--- config.mk ---
export PLATFORM = asap7
export DESIGN_NAME = alu_issue_ctrl
export DESIGN_NICKNAME = d
export VERILOG_FILES = /design/src/rtl/alu_issue_ctrl_pkg.sv /design/src/rtl/alu_issue_ctrl_regfile.sv /design/src/rtl/alu_issue_ctrl.sv
export SDC_FILE = /design/constraint.sdc
export NUM_CORES = 1
export LEC_CHECK = 0
export BUFFER_PORTS_ARGS = -buffer_cell BUFx2_ASAP7_75t_R
export CAP_MARGIN = 20
export CELL_PAD_IN_SITES_DETAIL_PLACEMENT = 2
export CELL_PAD_IN_SITES_GLOBAL_PLACEMENT = 2
export CORE_MARGIN = 0.5
export CORE_UTILIZATION = 35
export CORNER = BC
export DETAILED_ROUTE_END_ITERATION = 10
export GPL_TIMING_DRIVEN = 1
export PLACE_DENSITY_LB_ADDON = 0.1
export SLEW_MARGIN = 5
export SYNTH_ARGS = -nofsm -noshare
export SYNTH_HDL_FRONTEND = slang
export SYNTH_SLANG_ARGS = --single-unit
--- constraint.sdc ---
# times in ps, capacitances in fF
create_clock -name clk -period 200 [get_ports clk]
set_clock_uncertainty 5 [all_clocks]
set_input_delay 20 -clock clk [delete_from_list [all_inputs] [get_ports clk]]
set_output_delay 20 -clock clk [all_outputs]
set_load 10 [all_outputs]
--- src/rtl/alu_issue_ctrl_pkg.sv ---
// alu_issue_ctrl_pkg: opcode map, FSM state encoding and register index width shared by the issue controller
package alu_issue_ctrl_pkg;
   localparam int RIDX_W = 2;
   localparam logic [2:0] OP_MOV = 3'b000;
   localparam logic [2:0] OP_NOT = 3'b001;
   localparam logic [2:0] OP_ADD = 3'b010;
   localparam logic [2:0] OP_SUB = 3'b011;
   localparam logic [2:0] OP_OR  = 3'b100;
   localparam logic [2:0] OP_AND = 3'b101;
   localparam logic [2:0] OP_SLT = 3'b110;
   localparam logic [2:0] OP_ILL = 3'b111;
   typedef enum logic [1:0] {S_IDLE, S_EXEC, S_WB} state_t;
endpackage

--- src/rtl/alu_issue_ctrl_regfile.sv ---
// alu_regfile: 4-entry register file, two combinational read ports, write-back port overrides load port
import alu_issue_ctrl_pkg::*;
module alu_regfile #(
   parameter int Nsize = 3
) (
   input  logic              clk,
   input  logic              reset,
   input  logic [RIDX_W-1:0] ra_addr,
   input  logic [RIDX_W-1:0] rb_addr,
   output logic [Nsize-1:0]  ra_data,
   output logic [Nsize-1:0]  rb_data,
   input  logic              ld_en,
   input  logic [RIDX_W-1:0] ld_addr,
   input  logic [Nsize-1:0]  ld_data,
   input  logic              wb_en,
   input  logic [RIDX_W-1:0] wb_addr,
   input  logic [Nsize-1:0]  wb_wdata
);
   logic [Nsize-1:0] mem [4];
   assign ra_data = mem[ra_addr];
   assign rb_data = mem[rb_addr];
   // later nonblocking write lands last, so write-back wins a same-address collision
   always_ff @(posedge clk)
      if (reset) begin
         for (int i = 0; i < 4; i++) mem[i] <= '0;
      end else begin
         if (ld_en) mem[ld_addr] <= ld_data;
         if (wb_en) mem[wb_addr] <= wb_wdata;
      end
endmodule

--- src/rtl/alu_issue_ctrl.sv ---
// alu_issue_ctrl: accepts instructions, drives ALU select/operands, writes the result back; op 111 traps sticky when ALU_ISSUE_ILLEGAL_TRAP_EN is defined
import alu_issue_ctrl_pkg::*;
module alu_issue_ctrl #(
   parameter int Nsize = 3
) (
   input  logic              clk,
   input  logic              reset,
   input  logic              instr_valid,
   output logic              instr_ready,
   input  logic [2:0]        instr_op,
   input  logic [RIDX_W-1:0] instr_rd,
   input  logic [RIDX_W-1:0] instr_rs,
   input  logic [RIDX_W-1:0] instr_rt,
   input  logic              load_en,
   input  logic [RIDX_W-1:0] load_addr,
   input  logic [Nsize-1:0]  load_data,
   output logic              aop2,
   output logic              aop1,
   output logic              aop0,
   output logic [Nsize-1:0]  alu_a,
   output logic [Nsize-1:0]  alu_b,
   input  logic [Nsize-1:0]  alu_result,
   output logic              wb_valid,
   output logic [RIDX_W-1:0] wb_rd,
   output logic [Nsize-1:0]  wb_data,
   output logic              illegal
);
   state_t state;
   logic [2:0] op_q;
   logic [RIDX_W-1:0] rd_q, rs_q, rt_q;
   logic [Nsize-1:0] rf_a, rf_b;
   logic accept;
   assign instr_ready = state != S_EXEC && !illegal;
   assign accept = instr_valid && instr_ready;
   assign {aop2, aop1, aop0} = op_q;
   assign alu_a = state == S_EXEC ? rf_a : '0;
   assign alu_b = state == S_EXEC ? rf_b : '0;
   alu_regfile #(.Nsize(Nsize)) u_rf (
      .clk(clk), .reset(reset),
      .ra_addr(rs_q), .rb_addr(rt_q), .ra_data(rf_a), .rb_data(rf_b),
      .ld_en(load_en), .ld_addr(load_addr), .ld_data(load_data),
      .wb_en(wb_valid), .wb_addr(wb_rd), .wb_wdata(wb_data)
   );
   // wb_data doubles as the result register captured at the end of EXEC
   always_ff @(posedge clk)
      if (reset) begin
         state <= S_IDLE;
         op_q <= '0;
         rd_q <= '0;
         rs_q <= '0;
         rt_q <= '0;
         wb_valid <= 1'b0;
         wb_rd <= '0;
         wb_data <= '0;
      end else begin
         state <= accept ? S_EXEC : state == S_EXEC ? S_WB : S_IDLE;
         wb_valid <= state == S_EXEC && op_q != OP_ILL;
         if (accept) {op_q, rd_q, rs_q, rt_q} <= {instr_op, instr_rd, instr_rs, instr_rt};
         if (state == S_EXEC && op_q != OP_ILL) {wb_rd, wb_data} <= {rd_q, alu_result};
      end
`ifdef ALU_ISSUE_ILLEGAL_TRAP_EN
   always_ff @(posedge clk)
      illegal <= reset ? 1'b0 : illegal | (accept && instr_op == OP_ILL);
`else
   assign illegal = 1'b0;
`endif
endmodule

==> results.json, run 1 <==
{
  "setup_violations": 0,
  "clkSlewWorstSetupHoldPaths_ps": 24,
  "start_kind": "register",
  "drv_slew": 0,
  "layout-drive-gt1-share": 0.482,
  "die_w_um": 9.40,
  "synth-main-ff-cell": "DFFHQNx1",
  "fmax_ghz": 5.12,
  "intPower_mw": 0.381,
  "holdPathEnd": "state[0]",
  "syn_nets": 219,
  "cp.arrival_ps": 170,
  "rr_endpoint": "rs_q[1]",
  "yosys_register_bits": 33,
  "dp_cells": 281,
  "ir_worst_vdd_mv": 2.95,
  "diodes": 0,
  "slew_headroom": 0.764,
  "drc": 0,
  "cts.sinks": 33,
  "cp_slowest_cell": "DFFHQNx2",
  "seq_power_share": 0.509,
  "p_leak_nw": 19.3,
  "route.vias.total": 1965,
  "switchingPower_mw": 0.175,
  "nets": 273,
  "synth_top_cell_area_share": 0.390,
  "run_status": "finished clean",
  "postSynth.asyncResetShare": 0,
  "drtPass1Iterations": 4,
  "start_util": 0.367,
  "clk_path_buf_depth": 2,
  "path_max_fanout": 3,
  "worst_path_largest_cell_delay_ps": 47,
  "crit_path_cell_trace": "BUFx3 > NAND2x1 > OA211x2 > OA21x2 > BUFx3",
  "finalCritPeriodShare": 0.976,
  "yosys_warnings": 1,
  "grt_pass1_wl_um": 919,
  "vias_per_cell": 6.28,
  "r2r_cells": 4,
  "finalWirelength_um": 584,
  "power_density_mw_per_mm2": 18000,
  "io_pins": 38,
  "cts_tree": "done",
  "power.share.clock": 0.255,
  "crit_family": "flip-flops",
  "die_area_um2": 88.4,
  "hp-start": "instr_valid",
  "yosys.area.top_type": "DFFHQNx1",
  "synthTopCellsByArea": "DFFHQNx1, OA211x2, NAND2x1",
  "syn2layout_area_growth_pct": 25.3,
  "cts_buffers": 5,
  "wire_per_inst_um": 1.87,
  "ant_nets": 0,
  "stdcell_count": 313,
  "crit_buf_inv": 2,
  "gp_congestion": 0.519,
  "dpl.hpwl_um": 451,
  "syn_area_um2": 24.7,
  "core-area_um2": 67.4,
  "cts_max_level": 2,
  "synth.avg_cell_area_um2": 0.125,
  "synth.distinct_cells": 25,
  "setup_tns_ps": 0,
  "period_needed_ps": 195,
  "critPathRequiredTime_ps": 175,
  "power_frac_comb": 0.236,
  "power.share.switching": 0.315,
  "drt_iter0_drc": 43,
  "rsz0062_at_grt": "false",
  "hold_class": "input port to register",
  "holdPathStages": 2,
  "clk_latency_ps": 38,
  "die_y_um": 9.40,
  "r2r_start": "state[1]",
  "cts_root_buf": "BUFx2",
  "synth_common_cells": "DFFHQNx1, INVx1, OA211x2, NAND2x1, OA21x2",
  "cpMostUsedCell": "BUFx3",
  "row_count": 30,
  "path_class": "register to output pin",
  "port_buffers": 36,
  "gr-usage-all-layers": 0.0841,
  "finalHoldViolCount": 0,
  "gr-total-overflow": 0,
  "post-synth-top-count-cell": "DFFHQNx1",
  "ff2ff_setup_slack_ps": 35,
  "maxCapViolCount": 0,
  "tightestPinTransition_ps": 75.6,
  "end_kind": "output pin",
  "synth_cells": 198,
  "grt_pass1_vias": 2076,
  "yosysSeqAreaShare": 0.390,
  "grt_max_degree": 17
}
-- repair_timing --
action,CTS,global route
setup buffers,6,0
gates resized for setup,8,8
cloned,0,0
hold buffers,16,2
hold endpoints to repair,17,2
endpoints found under the setup margin,6,5
-- kinds of logic after synthesis --
logic type	share of synthesized area
buffers and inverters	0.104
other	0.00177
and+or+nand+nor	0.234
AOI/OAI and AO/OA	0.270
DFF	0.390
-- per-stage QoR --
| step | cell area [µm²] | power, mW | hold slack [ps] | setup slack (ps) | utilization |
|---|---|---|---|---|---|
| floorplan | 24.7 | 0.387 | 19.4 | 26.3 | - |
| global placement | 28.0 | 0.406 | 31.0 | 33.0 | 0.416 |
| detailed placement | 28.0 | 0.409 | 31.2 | 30.0 | 0.416 |
| CTS | 30.6 | 0.555 | 0.256 | 3.25 | 0.454 |
| global route | 30.9 | 0.571 | 1.09 | 0.130 | 0.459 |
| finish | 30.9 | 0.556 | 1.61 | 4.70 | 0.459 |
-- power by group through the flow --
stage               Sequential [mW]  Combinational (mW)  Clock, mW
detailed placement            0.295               0.114          0
finish                        0.283               0.131      0.142
global placement              0.295               0.111          0
global route                  0.284               0.136      0.150
CTS                           0.283               0.129      0.143
floorplan                     0.287              0.0995          0
-- worst max path at each step --
stage	start	to	slack (ps)	depth (start not counted)
global placement	register	alu_a[0]	33	4
finish	register	alu_a[2]	5	5
CTS	register	alu_b[2]	3	5
global route	register	alu_a[2]	0.1	5
detailed placement	register	alu_a[0]	30	4
floorplan	wb_rd[0]	u_rf.mem[2][0]	26	4
-- metal layers --
metal / GRT usage / up-vias / wire length [µm]
M7: 0 / - / 0
M4: 0.0252 / 32 / 31
M2: 0.156 / 1059 / 209
M5: 0.0296 / 0 / 23
M3: 0.193 / 77 / 319
M1: - / 797 / -
M6: 0 / 0 / 0
-- area by class of cell --
| class | instances | area [µm²] |
|---|---|---|
| clock inverter | 1 | 0.0729 |
| sequential | 33 | 9.65 |
| tap | 60 | 1.75 |
| tie | 1 | 0.0437 |
| timing repair buffer | 61 | 4.96 |
| multi-input combinational | 118 | 12.5 |
| inverter | 32 | 1.46 |
| fill | 445 | 36.4 |
| clock buffer | 7 | 0.554 |
-- cells in the final DEF, fill, tap and decap left out, types with 2 or more instances in the layout --
master    netlist  final
AND3x1          5      5
AND4x1          6      6
AO221x1         3      3
AO22x1          9      9
AOI21x1         7      7
BUFx2          11     56
BUFx3           2      4
BUFx4f          0      3
BUFx6f          1      5
DFFHQNx1       33     31
DFFHQNx2        0      2
INVx1          29     29
INVx2           2      2
INVx3           1      2
NAND2x1        20     20
NOR2x1          7      7
OA211x2        23     23
OA21x2         14     14
OR2x2           9      9
OR5x1           9      9
Power figures use the tool's default switching activity.
==> inputs of run 2 (changes only) <==
Settings changed: CTS_CLUSTER_DIAMETER from default to 30, GPL_TIMING_DRIVEN 1 to 0.
==> run 2 against run 1 <==
Against the previous run:
- utilization up 0.74 points
- non-clock buffer count up 7
- final cell count up 1.9%
- critical path type unchanged
- critical endpoint unchanged
==> results.json, run 2 (synthesis gave the netlist of run 1 again) <==
{
  "slew_headroom": 0.866,
  "place_area_um2": 29.0,
  "hold_class": "input port to register",
  "power_density_mw_per_mm2": 17500,
  "gr-total-overflow": 0,
  "diodes": 0,
  "grt_pass1_vias": 2130,
  "drtPass1Iterations": 3,
  "syn2layout_area_growth_pct": 27.3,
  "cp.arrival_ps": 169,
  "grt_pass1_wl_um": 955,
  "port_buffers": 35,
  "clk_latency_ps": 37,
  "crit_buf_inv": 2,
  "start_util": 0.367,
  "finalHoldViolCount": 0,
  "drc": 0,
  "ant_nets": 0,
  "vias_per_cell": 6.18,
  "run_status": "finished clean",
  "ir_worst_vdd_mv": 2.89,
  "grt_max_degree": 11,
  "die_y_um": 9.40,
  "wire_per_inst_um": 1.84,
  "drv_slew": 0,
  "design_area_um2": 31.4,
  "gr-usage-all-layers": 0.0868,
  "p_leak_nw": 19.7,
  "io_pins": 38,
  "crit_family": "flip-flops",
  "cts_tree": "done",
  "wl_m2_um": 227,
  "cp_slowest_cell": "DFFHQNx1",
  "row_count": 30,
  "start_kind": "register",
  "setup_violations": 0,
  "worst_path_largest_cell_delay_ps": 44,
  "finalCritPeriodShare": 0.971,
  "path_max_fanout": 10,
  "cts.sinks": 33,
  "final_core_util": 0.467,
  "dpl.hpwl_um": 455,
  "m4_wirelength_um": 27,
  "crit_path_cell_trace": "BUFx6f > NAND2x1 > OA211x2 > OA21x2 > BUFx3",
  "core-area_um2": 67.4,
  "gp_congestion": 0.526,
  "layout-drive-gt1-share": 0.486,
  "wl_m3_um": 312,
  "path_class": "register to output pin",
  "maxCapViolCount": 0,
  "finalWirelength_um": 588,
  "nets": 280,
  "critPathRequiredTime_ps": 175,
  "stdcell_count": 319,
  "p_total_mw": 0.551,
  "mostFrequentLayoutCells": "BUFx2, DFFHQNx1, INVx1, OA211x2, NAND2x1",
  "die_w_um": 9.40,
  "clk_path_buf_depth": 2,
  "highest_layer": "M5",
  "fmax_ghz": 5.15,
  "clkSlewWorstSetupHoldPaths_ps": 21,
  "cts_root_buf": "BUFx2",
  "period_needed_ps": 194,
  "die_area_um2": 88.4,
  "tightestPinTransition_ps": 42.8,
  "route.vias.total": 1970,
  "layout_commonest_cell": "BUFx2",
  "cts_max_level": 2,
  "end_kind": "output pin",
  "dp_cells": 293,
  "cts_buffers": 5,
  "drt_iter0_drc": 48
}
[run 2: cell types whose count changed in the layout (fill, tap and decap cells not counted), sizes merged]
cell	before	now
BUF	68	75
INV	33	32
[run 2: through the flow]
stage / hold WS (ps) / setup slack [ps] / TNS [ps]
3_5_place_dp: 31.2 / 27.4 / 0
3_3_place_gp: 31.0 / 29.4 / 0
6_report: 3.21 / 5.87 / 0
2_1_floorplan: 19.4 / 26.3 / 0
5_1_grt: 1.14 / -0.200 / -0.240
4_1_cts: 0.102 / 1.53 / 0
[run 2: where the power goes]
group          switching, mW  leakage, nW  internal [mW]
clock network         0.0803        0.348         0.0521
logic                 0.0776         14.0         0.0619
registers             0.0116         5.37          0.267
total                  0.169         19.7          0.381
[run 2: layout make-up]
type / count / area [µm²]
Sequential cell: 33 / 9.62
Clock buffer: 7 / 0.554
Inverter: 32 / 1.46
Multi-Input combinational cell: 118 / 12.5
Timing Repair Buffer: 54 / 4.29
Fill cell: 472 / 35.9
Buffer: 14 / 1.27
Tie cell: 1 / 0.0437
Tap cell: 60 / 1.75
[run 2: metal layers]
layer / vias to the layer above / track usage
M7: - / 0
M3: 70 / 0.196
M6: 0 / 0
M4: 28 / 0.0280
M1: 810 / -
M2: 1062 / 0.166
M5: 0 / 0.0272
[run 2: final timing paths]
path / from / endpoint / slack [ps] / cells past startpoint
worst max-delay path: register / alu_a[2] / 6 / 5
worst min-delay path: instr_rd[0] / rd_q[0] / 3 / 3
worst max register to register: wb_rd[0] / u_rf.mem[1][1] / 41 / 4
worst min register to register: state[1] / state[1] / 37 / 1
[run 2: tightest hold or removal path: stages]
cell    delay [ps]
BUFx2           10
BUFx2           13
AO22x1          15
[run 2: what timing repair did]
action | CTS | global route
setup endpoints to repair | 6 | 6
hold buffers | 12 | 4
cloned | 0 | 1
endpoints found under the hold margin | 16 | 4
setup buffers | 2 | 0
resized for setup | 8 | 10
